`config.mk`:
```
export PLATFORM = asap7
export DESIGN_NAME = pc_sequencer
export DESIGN_NICKNAME = d
export VERILOG_FILES = /design/src/rtl/pc_sequencer.sv
export SDC_FILE = /design/constraint.sdc
export NUM_CORES = 1
export LEC_CHECK = 0
export ABC_AREA = 0
export BUFFER_PORTS_ARGS = -buffer_cell BUFx3_ASAP7_75t_R
export CAP_MARGIN = 20
export CORE_MARGIN = 1.5
export CORE_UTILIZATION = 40
export CORNER = TC
export DETAILED_ROUTE_END_ITERATION = 12
export PLACE_DENSITY = 0.68
export SYNTH_ARGS = -nofsm -noshare
export SYNTH_HDL_FRONTEND = slang
export SYNTH_SLANG_ARGS = --single-unit
```
`constraint.sdc`:
```
# times in ps, capacitances in fF
create_clock -name Clock -period 350 [get_ports Clock]
set_input_delay 17.5 -clock Clock [delete_from_list [all_inputs] [get_ports Clock]]
set_output_delay 17.5 -clock Clock [all_outputs]
set_load 2 [all_outputs]
```
`src/rtl/pc_sequencer.sv`:
```
// Instruction-fetch sequencer: steers the free-running PC so it advances once per retired instruction.
// PC controls are Mealy (same-edge capture); optional interrupt entry/return tracking under PC_SEQUENCER_IRQ_EN.
module pc_sequencer #(
    parameter int          TIMEOUT      = 15,
    parameter logic [15:0] RESET_VECTOR = 16'h0000
) (
    input  logic        Clock,
    input  logic        Reset,
    input  logic        Start,
    input  logic        HaltReq,
    input  logic [15:0] PcValue,
    output logic        FetchReq,
    input  logic        FetchAck,
    input  logic        ExecDone,
    input  logic        JumpTaken,
    input  logic [15:0] JumpTarget,
    input  logic        BranchTaken,
    input  logic [8:0]  BranchOffset,
    output logic        LoadEnable,
    output logic [15:0] LoadValue,
    output logic        OffsetEnable,
    output logic [8:0]  Offset,
    output logic        Running,
    output logic        Fault,
`ifdef PC_SEQUENCER_IRQ_EN
    input  logic        IrqReq,
    input  logic [15:0] IrqVector,
    output logic        IrqAck,
    output logic [15:0] ReturnAddr,
`endif
    output logic [15:0] InstrCount
);

    typedef enum logic [2:0] {IDLE, FETCH, EXEC, HALT, FAULT} state_t;

    state_t      state;
    state_t      next_state;
    logic [7:0]  wait_cnt;
    logic        halt_pend;
    logic        retire;
    logic        halt_now;
    logic        timeout_hit;
    logic        irq_take;
    logic [15:0] irq_vec;

    assign retire      = (state == EXEC) && ExecDone;
    assign halt_now    = HaltReq || halt_pend;
    assign timeout_hit = (wait_cnt == 8'(TIMEOUT - 1));

`ifdef PC_SEQUENCER_IRQ_EN
    logic        irq_mask;
    logic [15:0] advance_addr;

    assign irq_take = retire && IrqReq && !halt_pend && !irq_mask;
    assign irq_vec  = IrqVector;

    always_comb begin
        advance_addr = PcValue + 16'd1;
        if (JumpTaken)
            advance_addr = JumpTarget;
        else if (BranchTaken)
            advance_addr = PcValue + {{7{BranchOffset[8]}}, BranchOffset};
    end

    // Mask stays set until software returns by jumping to the saved address.
    always_ff @(posedge Clock or posedge Reset) begin
        if (Reset) begin
            IrqAck     <= 1'b0;
            ReturnAddr <= 16'h0000;
            irq_mask   <= 1'b0;
        end else begin
            IrqAck <= irq_take;
            if (irq_take) begin
                ReturnAddr <= advance_addr;
                irq_mask   <= 1'b1;
            end else if (retire && JumpTaken && (JumpTarget == ReturnAddr)) begin
                irq_mask   <= 1'b0;
            end
        end
    end
`else
    assign irq_take = 1'b0;
    assign irq_vec  = 16'h0000;
`endif

    // Anything that is not an advance reloads PcValue, cancelling the PC's free-run increment.
    always_comb begin
        next_state   = state;
        LoadEnable   = 1'b1;
        LoadValue    = PcValue;
        OffsetEnable = 1'b0;
        Offset       = 9'h000;
        case (state)
            IDLE, HALT: begin
                if (Start) begin
                    LoadValue  = RESET_VECTOR;
                    next_state = FETCH;
                end
            end
            FETCH: begin
                if (FetchAck)
                    next_state = EXEC;
                else if (timeout_hit)
                    next_state = FAULT;
            end
            EXEC: begin
                if (ExecDone) begin
                    if (irq_take) begin
                        LoadValue = irq_vec;
                    end else if (JumpTaken) begin
                        LoadValue = JumpTarget;
                    end else if (BranchTaken) begin
                        LoadEnable   = 1'b0;
                        OffsetEnable = 1'b1;
                        Offset       = BranchOffset;
                    end else begin
                        LoadEnable = 1'b0;
                    end
                    next_state = halt_now ? HALT : FETCH;
                end
            end
            default: ;
        endcase
    end

    always_ff @(posedge Clock or posedge Reset) begin
        if (Reset) begin
            state      <= IDLE;
            wait_cnt   <= 8'd0;
            halt_pend  <= 1'b0;
            InstrCount <= 16'h0000;
            Fault      <= 1'b0;
            FetchReq   <= 1'b0;
            Running    <= 1'b0;
        end else begin
            state    <= next_state;
            FetchReq <= (next_state == FETCH);
            Running  <= (next_state == FETCH) || (next_state == EXEC);
            Fault    <= Fault || (next_state == FAULT);
            wait_cnt <= ((state == FETCH) && (next_state == FETCH)) ? wait_cnt + 8'd1 : 8'd0;
            if (retire)
                InstrCount <= InstrCount + 16'd1;
            // A halt request is held until the retire that consumes it; IDLE ignores it.
            if (retire)
                halt_pend <= 1'b0;
            else if (HaltReq && (state != IDLE))
                halt_pend <= 1'b1;
        end
    end

endmodule

```
### After elaboration in Yosys (flattened, before gate mapping)

Cells that the tools add are included.
Widths: inputs -> output; s select.

| storage, ports and cells | value |
|---|---|
| flip-flop bits (word level) | 31 |
| input bits | 49 |
| output and inout port bits | 46 |
| word-level logic and storage cells | 50 |

| cells by class | value |
|---|---|
| add/subtract/negate cells | 2 |
| equal/unequal tests | 7 |
| multiplexer cells | 24 |
| reductions and logical operators | 10 |

Operator list:

| operator | count |
|---|---|
| $mux 16 | 3 |
| $mux 9 | 4 |
| $pmux 16 s2 | 1 |
| $add 16x1->16 const B | 1 |
| $mux 3 | 4 |
| $eq 3x2->1 const B | 3 |
| $mux 1 | 9 |
| $pmux 3 s3 | 1 |
| $add 8x1->8 const B | 1 |
| $eq 8x4->1 const B | 1 |
| $mux 8 | 1 |
| $eq 3x1->1 const B | 2 |
| $eq 3x3->1 const B | 1 |
| $logic_and 1x1->1 | 3 |
| $logic_not 3->1 | 1 |
| $logic_or 1x1->1 | 3 |
| $reduce_bool 3->1 | 1 |
| $mux 2 | 1 |
| $reduce_bool 2->1 | 1 |
| $reduce_or 2->1 | 1 |

### Longest topological paths before layout

Gate-level depths: netlist of run 1.

| depth | value |
|---|---|
| depth in word-level cells | 7 |
| mapped depth | 6 |
| depth with buffers taken out | 5 |

### Worst setup path before layout of run 1

No wires, ideal clock.

| path | value |
|---|---|
| kind | reg-to-reg |
| from | reg state[2] |
| to | reg InstrCount[15] |
| library setup time | 26.2 ps |
| arrival | 281.1 ps |
| data required time | 323.8 ps |
| setup slack | 42.7 ps |
| cell stages (with the launch flop) | 6 |
| path buffers | 0 |
| cell sequence | DFFASRHQNx1 > NAND2x1 > OR5x1 > OR5x1 > OR5x1 > XNOR2x1 |

| between the ends | value |
|---|---|
| word-level cells in the longest chain between the ends | 2 |

RTL lines:

| element | RTL line | source |
|---|---|---|
| start, declared | 36 | `state_t state;` |
| start signal, assigned | 136 | `state <= next_state;` |
| $eq 3x2->1 | 46 | `assign retire = (state == EXEC) && ExecDone;` |
| $logic_and 1x1->1 | 46 |  |
| end signal, assigned | 142 | `InstrCount <= InstrCount + 16'd1;` |
| end, declared | 31 | `output logic [15:0] InstrCount` |

Every way passes these cells.
A chain may end at the register's enable or synchronous reset.

### Worst setup path after layout of run 1

| path | value |
|---|---|
| from | reg state[0] |
| to | out LoadValue[8] |

| between the ends | value |
|---|---|
| word-level cells in the longest chain between the ends | 3 |
| elaborated cells on any way between the ends | 5 |

RTL lines:

| element | RTL line | source |
|---|---|---|
| $eq 3x2->1 / $logic_not 3->1 (equally long branches) | 93 | `case (state)` |
| $reduce_or 2->1 | 93 |  |
| $pmux 16 s2 (*) | 93 |  |
| end, declared | 20 | `output logic [15:0] LoadValue,` |

Every way passes the cells marked *; elsewhere a longest branch is shown, timed or not.

==> metrics.md, run 1 <==
| Metric | Value |
|---|---|
| Sequential-to-total area share from yosys stat | `0.452` |
| Io pins | `95` |
| Placed cells | `363` |
| Residual DRC count | `0` |
| Max_cap viols | `0` |
| Core area | `63.0 um2` |
| Post-DR vias/cell | `6.17` |
| 1st-pass router iterations | `4` |
| Vias in the first global route | `2132` |
| Final core utilization | `0.607` |
| CP Capture Type | `output port` |
| Outcome | `finished clean` |
| CP startpoint kind | `flop` |
| TritonCTS clock tree | `done` |
| Grt ovf | `0` |
| Leak Pwr | `29.5 nW` |
| Final WS setup | `20.1 ps` |
| DP Worst Slack | `36.6 ps` |
| Initial Util | `0.413` |
| Period utilization | `0.943` |
| Post-synthesis register bit count | `31` |
| CP peak stage delay | `72 ps` |
| Clk buf depth | `2` |
| First-pass GRT wire length | `1.00 mm` |
| Final HPWL DP | `543 um` |
| Worst path slowest cell | `DFFASRHQNx1` |
| Total Nets Final | `365` |
| Final Hold Viols | `0` |
| Synth unique cells | `24` |
| Rows | `29` |
| Worst Path Required | `333 ps` |
| Gr usage total | `0.0637` |
| Worst-margin pin slew | `253 ps` |
| Slew HR | `0.209` |
| Pin count of the biggest net entering global routing | `32` |
| Drt wl/cell | `1.76 um` |
| Antenna Diode Count | `0` |
| Cells after Synth | `184` |
| TritonCTS Buffers | `5` |
| Warnings from Yosys | `1` |
| RSZ-0062 raised after global routing | `no` |
| Final std cells w/o fill | `375` |
| Design Power | `474 uW` |
| Setup CP Type | `reg2out` |
| Mapped cell area | `26.0 um2` |
| Highest Clock Rate | `3.03 GHz` |
| VDD IR-drop max | `2.92 mV` |
| Setup Viol. Count Final | `0` |
| Worst Hold Class | `in2reg` |
| # port buffers | `94` |
| Antenna Violating Nets Remaining | `0` |
| DR vias | `2314` |
| Proportion of layout cells with a drive suffix above 1 | `0.483` |
| Die area | `122 um2` |
| Max H-tree Level | `2` |
| Clock Latency Late Sink | `50 ps` |
| CTS sink count | `31` |
| Setup Total Neg Slack | `0 ps` |
| Clock Pin Slew Worst Setup and Hold Paths | `29 ps` |
| Die Wd | `11.1 um` |
| Layout Skew | `4.73 ps` |
| Initial DRC count | `66` |
| Crit path cell chain | `NAND2x1, NOR2x1, OA21x2, OR3x2, AO32x1, BUFx3` |
| CTS root buf | `BUFx2` |
| Final WL | `659 um` |
| Crit path time final | `330 ps` |
| Area Overhead vs Synth | `47.0%` |
| Critical path peak fanout | `16` |
| CP arrival | `312 ps` |
| Placer Congestion | `0.548` |
| DIE HEIGHT | `11.1 um` |
| Count of pins over their slew limit | `0` |
| Cell Pwr Density | `12400 nW/um2` |
| Avg Inst Size Synth | `0.141 um2` |
[timing repair]
action / CTS / global route
hold buffers: 0 / 1
gates resized for setup: 0 / 1
hold endpoints to repair: 0 / 1
endpoints found under the setup margin: 16 / 16
setup buffers: 1 / 2
[worst paths after layout]
| kind | from | end | slack [ps] | depth (start not counted) |
|---|---|---|---|---|
| min in group asynchronous | Reset | InstrCount[11]$_DFFE_PP0P_ | 24 | 2 |
| max in group asynchronous | Reset | state[2]$_DFF_PP0_ | 282 | 2 |
| min reg2reg | InstrCount[15]$_DFFE_PP0P_ | InstrCount[15]$_DFFE_PP0P_ | 64 | 2 |
| max | state[0]$_DFF_PP0_ | LoadValue[8] | 20 | 6 |
| max reg2reg | InstrCount[0]$_DFFE_PP0P_ | InstrCount[15]$_DFFE_PP0P_ | 41 | 5 |
| min | FetchAck | state[2]$_DFF_PP0_ | 14 | 4 |
[where the power goes]
group	internal (mW)	total, mW	switching (mW)
Clock	0.0371	0.0736	0.0365
Sequential	0.120	0.141	0.0205
Combinational	0.138	0.259	0.121
[cells in the mapped netlist, drive strengths merged]
library cell / number / area, um2
DFFASRHQN: 31 / 11.8
INV: 31 / 1.36
AO32: 17 / 1.98
AND2: 16 / 1.40
XNOR2: 12 / 1.95
OR3: 10 / 0.875
AND3: 8 / 0.700
OA21: 8 / 0.816
BUF: 6 / 0.437
NAND2: 6 / 0.525
NOR2: 5 / 0.437
OR2: 5 / 0.437
OR4: 5 / 0.510
OR5: 5 / 0.583
AND4: 4 / 0.408
AO21: 4 / 0.350
OAI21: 4 / 0.467
XOR2: 2 / 0.321
AO31: 1 / 0.233
AOI211: 1 / 0.175
AOI21: 1 / 0.117
MAJ: 1 / 0.131
TIEHI: 1 / 0.0437
[through the flow]
step / hold slack, ps / cell area (um2)
after floorplan: 41.7 / 27.3
after global placement: 60.7 / 37.1
after detailed placement: 60.9 / 37.1
after CTS: 0.454 / 38.0
after global routing: 10.6 / 38.2
final: 13.6 / 38.2
[state kept, by name (all words and copies together), names as in the netlist]
signal and count:
Fault 1, FetchReq 1, wait_cnt 8, halt_pend 1, state 3, Running 1
InstrCount 16
[routing by layer]
| metal | vias to the layer above | wire length [um] | track usage |
|---|---|---|---|
| M7 | - | 0 | 0 |
| M6 | 0 | 0 | 0 |
| M5 | 0 | 85 | 0.0428 |
| M4 | 93 | 47 | 0.0219 |
| M3 | 158 | 308 | 0.125 |
| M2 | 1195 | 218 | 0.124 |
| M1 | 868 | - | - |
[cell usage in the layout, fill, tap and decap left out]
cell type    Yosys  layout
BUFx3            0     100
DFFASRHQNx1     31      31
TIEHIx1          1      31
INVx1           31      31
AO32x1          17      17
AND2x2          16      16
XNOR2x2         10      10
OR3x1           10       9
OA21x2           8       8
AND3x1           8       8
NAND2x1          6       6
BUFx2            6       6
OR4x1            5       5
OR2x2            5       5
OR5x1            5       5
NOR2x1           5       5
AND4x1           4       4
AO21x1           4       4
OAI21x1          4       4
XNOR2x1          2       2
XOR2x2           2       2
AOI21x1          1       1
AOI211x1         1       1
MAJx2            1       1
OR3x2            0       1
AO31x2           1       1
INVx3            0       1
BUFx10           0       1
BUFx8            0       1
[layout make-up]
class / count / area (um2)
Tie cell: 31 / 1.36
Timing Repair Buffer: 101 / 8.82
Fill cell: 357 / 24.8
Tap cell: 58 / 1.69
Inverter: 31 / 1.36
Multi-Input combinational cell: 115 / 12.4
Clock inverter: 1 / 0.0729
Sequential cell: 31 / 11.8
Clock buffer: 7 / 0.744
[critical path, delay by kind of cell (launching register included)]
kind                   cells  cell delay, ps
AND/OR/NAND/NOR            3             106
flip-flops                 1              72
AO/OA/AOI/OAI              2              62
buffers and inverters      1              21
[kinds of logic (layout without fill, tap and decap cells)]
| family | Yosys count | in the layout | synth area share |
|---|---|---|---|
| buffers and inverters | 37 | 140 | 0.0689 |
| DFF | 31 | 31 | 0.452 |
| adders and majority gates | 1 | 1 | 0.00504 |
| and+or+nand+nor | 64 | 64 | 0.226 |
| xor gates and xnor gates | 14 | 14 | 0.0874 |
| AOI/OAI and AO/OA | 36 | 36 | 0.159 |
| other | 1 | 31 | 0.00168 |
(Power assumes the default switching activity.)
==> run 2, diff against run 1 <==
- PLACE_DENSITY: 0.68 -> 0.7
- TNS_END_PERCENT: default -> 5
==> run 2 against run 1 <==
Against the previous run: via count shrank 2.0%; flip-flop and latch count unchanged; clock skew shrank 0.30 ps; highest routed layer unchanged; core utilization down 0.37 points.
==> metrics.md, run 2 (synthesis gave the netlist of run 1 again) <==
| Metric | Value |
|---|---|
| Outcome | `finished clean` |
| DIE HEIGHT | `11.1 um` |
| Most common cell after layout, fill and taps aside | `BUFx3` |
| 1st-pass router iterations | `4` |
| Reg-to-reg endpoint | `InstrCount[15]$_DFFE_PP0P_` |
| Antenna Violating Nets Remaining | `0` |
| RSZ-0062 raised after global routing | `no` |
| Top flop regs | `InstrCount (16), wait_cnt (8), state (3)` |
| DP Worst Slack | `30.9 ps` |
| DR WL M3 | `310 um` |
| Reg2Reg Setup Slack | `41 ps` |
| Max_cap viols | `0` |
| Critical path peak fanout | `16` |
| Largest Register | `InstrCount` |
| DR WL M4 | `40 um` |
| CP Capture Type | `output port` |
| Residual DRC count | `0` |
| Drt wl/cell | `1.77 um` |
| Max H-tree Level | `2` |
| CP startpoint kind | `flop` |
| Period utilization | `0.949` |
| Io pins | `95` |
| First-pass GRT wire length | `1.04 mm` |
| Placer Congestion | `0.551` |
| Hold WS | `13.6 ps` |
| Area Overhead vs Synth | `46.1%` |
| Leak Pwr | `29.2 nW` |
| Vias in the first global route | `2179` |
| Crit path time final | `332 ps` |
| CP arrival | `315 ps` |
| Count of pins over their slew limit | `0` |
| Core area | `63.0 um2` |
| Antenna Diode Count | `0` |
| Final WS setup | `18.0 ps` |
| Clk buf depth | `2` |
| Worst reg2reg startpoint | `InstrCount[0]$_DFFE_PP0P_` |
| Total Nets Final | `363` |
| Post-DR vias/cell | `6.09` |
| Rows | `29` |
| Worst Setup SP | `state[0]$_DFF_PP0_` |
| VDD IR-drop max | `2.99 mV` |
| Die area | `122 um2` |
| Grt ovf | `0` |
| CTS root buf | `BUFx2` |
| Setup Viol. Count Final | `0` |
| Max FFs per register | `16` |
| # port buffers | `94` |
| Initial Util | `0.413` |
| Clock Latency Late Sink | `51 ps` |
| Die Wd | `11.1 um` |
| WL M2 | `217 um` |
| Layout Skew | `4.43 ps` |
| Commonest cells after routing, fill and taps aside | `BUFx3, DFFASRHQNx1, TIEHIx1, INVx1, AO32x1` |
| Setup CP Type | `reg2out` |
| FF-to-FF path depth | `5` |
| Initial DRC count | `61` |
| Final WL | `660 um` |
| Proportion of layout cells with a drive suffix above 1 | `0.481` |
| DR vias | `2267` |
| Gr usage total | `0.0651` |
| TritonCTS clock tree | `done` |
| CTS sink count | `31` |
| TritonCTS Buffers | `5` |
| Final Hold Viols | `0` |
| Pin count of the biggest net entering global routing | `32` |
| Setup Total Neg Slack | `0 ps` |
| Cell Pwr Density | `12300 nW/um2` |
| CP Capture Point | `LoadValue[8]` |
| Clock Pin Slew Worst Setup and Hold Paths | `28 ps` |
| Worst Path Required | `333 ps` |
| Worst Hold Class | `in2reg` |
| Slew HR | `0.202` |
| Worst-margin pin slew | `255 ps` |
| Final HPWL DP | `552 um` |
| Final core utilization | `0.603` |
| Highest Clock Rate | `3.01 GHz` |
-- run 2: cell count changes in the layout (fill, tap and decap cells not counted) --
| cell | previous run | this run |
|---|---|---|
| AND3x1 | 8 | 7 |
| INVx3 | 1 | 0 |
| AND3x2 | 0 | 1 |
| BUFx3 | 100 | 98 |
-- run 2: cell type report --
type                    count  area [um2]
fillers                   389        25.0
repair buffers             99        8.65
multi-input cells         115        12.5
inverters                  31        1.36
flip-flops and latches     31        11.8
tie cells                  31        1.36
well taps                  58        1.69
clock buffers               7       0.744
-- run 2: routing by layer --
metal | global-route usage | part of all wire
M4 | 0.0199 | 0.061
M3 | 0.125 | 0.47
M7 | 0 | 0
M5 | 0.0489 | 0.14
M6 | 0 | 0
M2 | 0.127 | 0.33
-- run 2: how the worst min path moves through the flow --
| stage | start | endpoint | depth (start not counted) |
|---|---|---|---|
| after detailed placement | HaltReq | halt_pend$_DFFE_PP0P_ | 3 |
| after floorplan | HaltReq | halt_pend$_DFFE_PP0P_ | 2 |
| final | FetchAck | state[2]$_DFF_PP0_ | 4 |
| after global placement | HaltReq | halt_pend$_DFFE_PP0P_ | 3 |
| after CTS | HaltReq | halt_pend$_DFFE_PP0P_ | 3 |
| after global routing | FetchAck | state[2]$_DFF_PP0_ | 4 |
-- run 2: repair_timing --
item                       in CTS  in global routing
resized for setup               0                  2
setup endpoints to repair      16                 25
hold endpoints to repair        0                  1
hold buffers                    0                  1
setup buffers                   1                  0
-- run 2: power breakdown --
part           switching, mW  total (mW)  internal (mW)
combinational          0.121       0.255          0.135
clock                 0.0340      0.0700         0.0360
sequential            0.0203       0.141          0.121
-- run 2: worst max-delay path, stage by stage, from the launching register on --
cell,delay [ps]
DFFASRHQNx1,66
BUFx3,26
INVx1,22
MAJx2,33
OR3x2,53
AO32x1,42
BUFx3,21
-- run 2: metrics by stage --
step,instances,instance area (um2),total power [mW]
floorplan,214,27.3,0.307
global placement,363,37.1,0.399
detailed placement,363,37.1,0.400
CTS,371,37.9,0.469
global route,372,38.0,0.485
finish,372,38.0,0.466
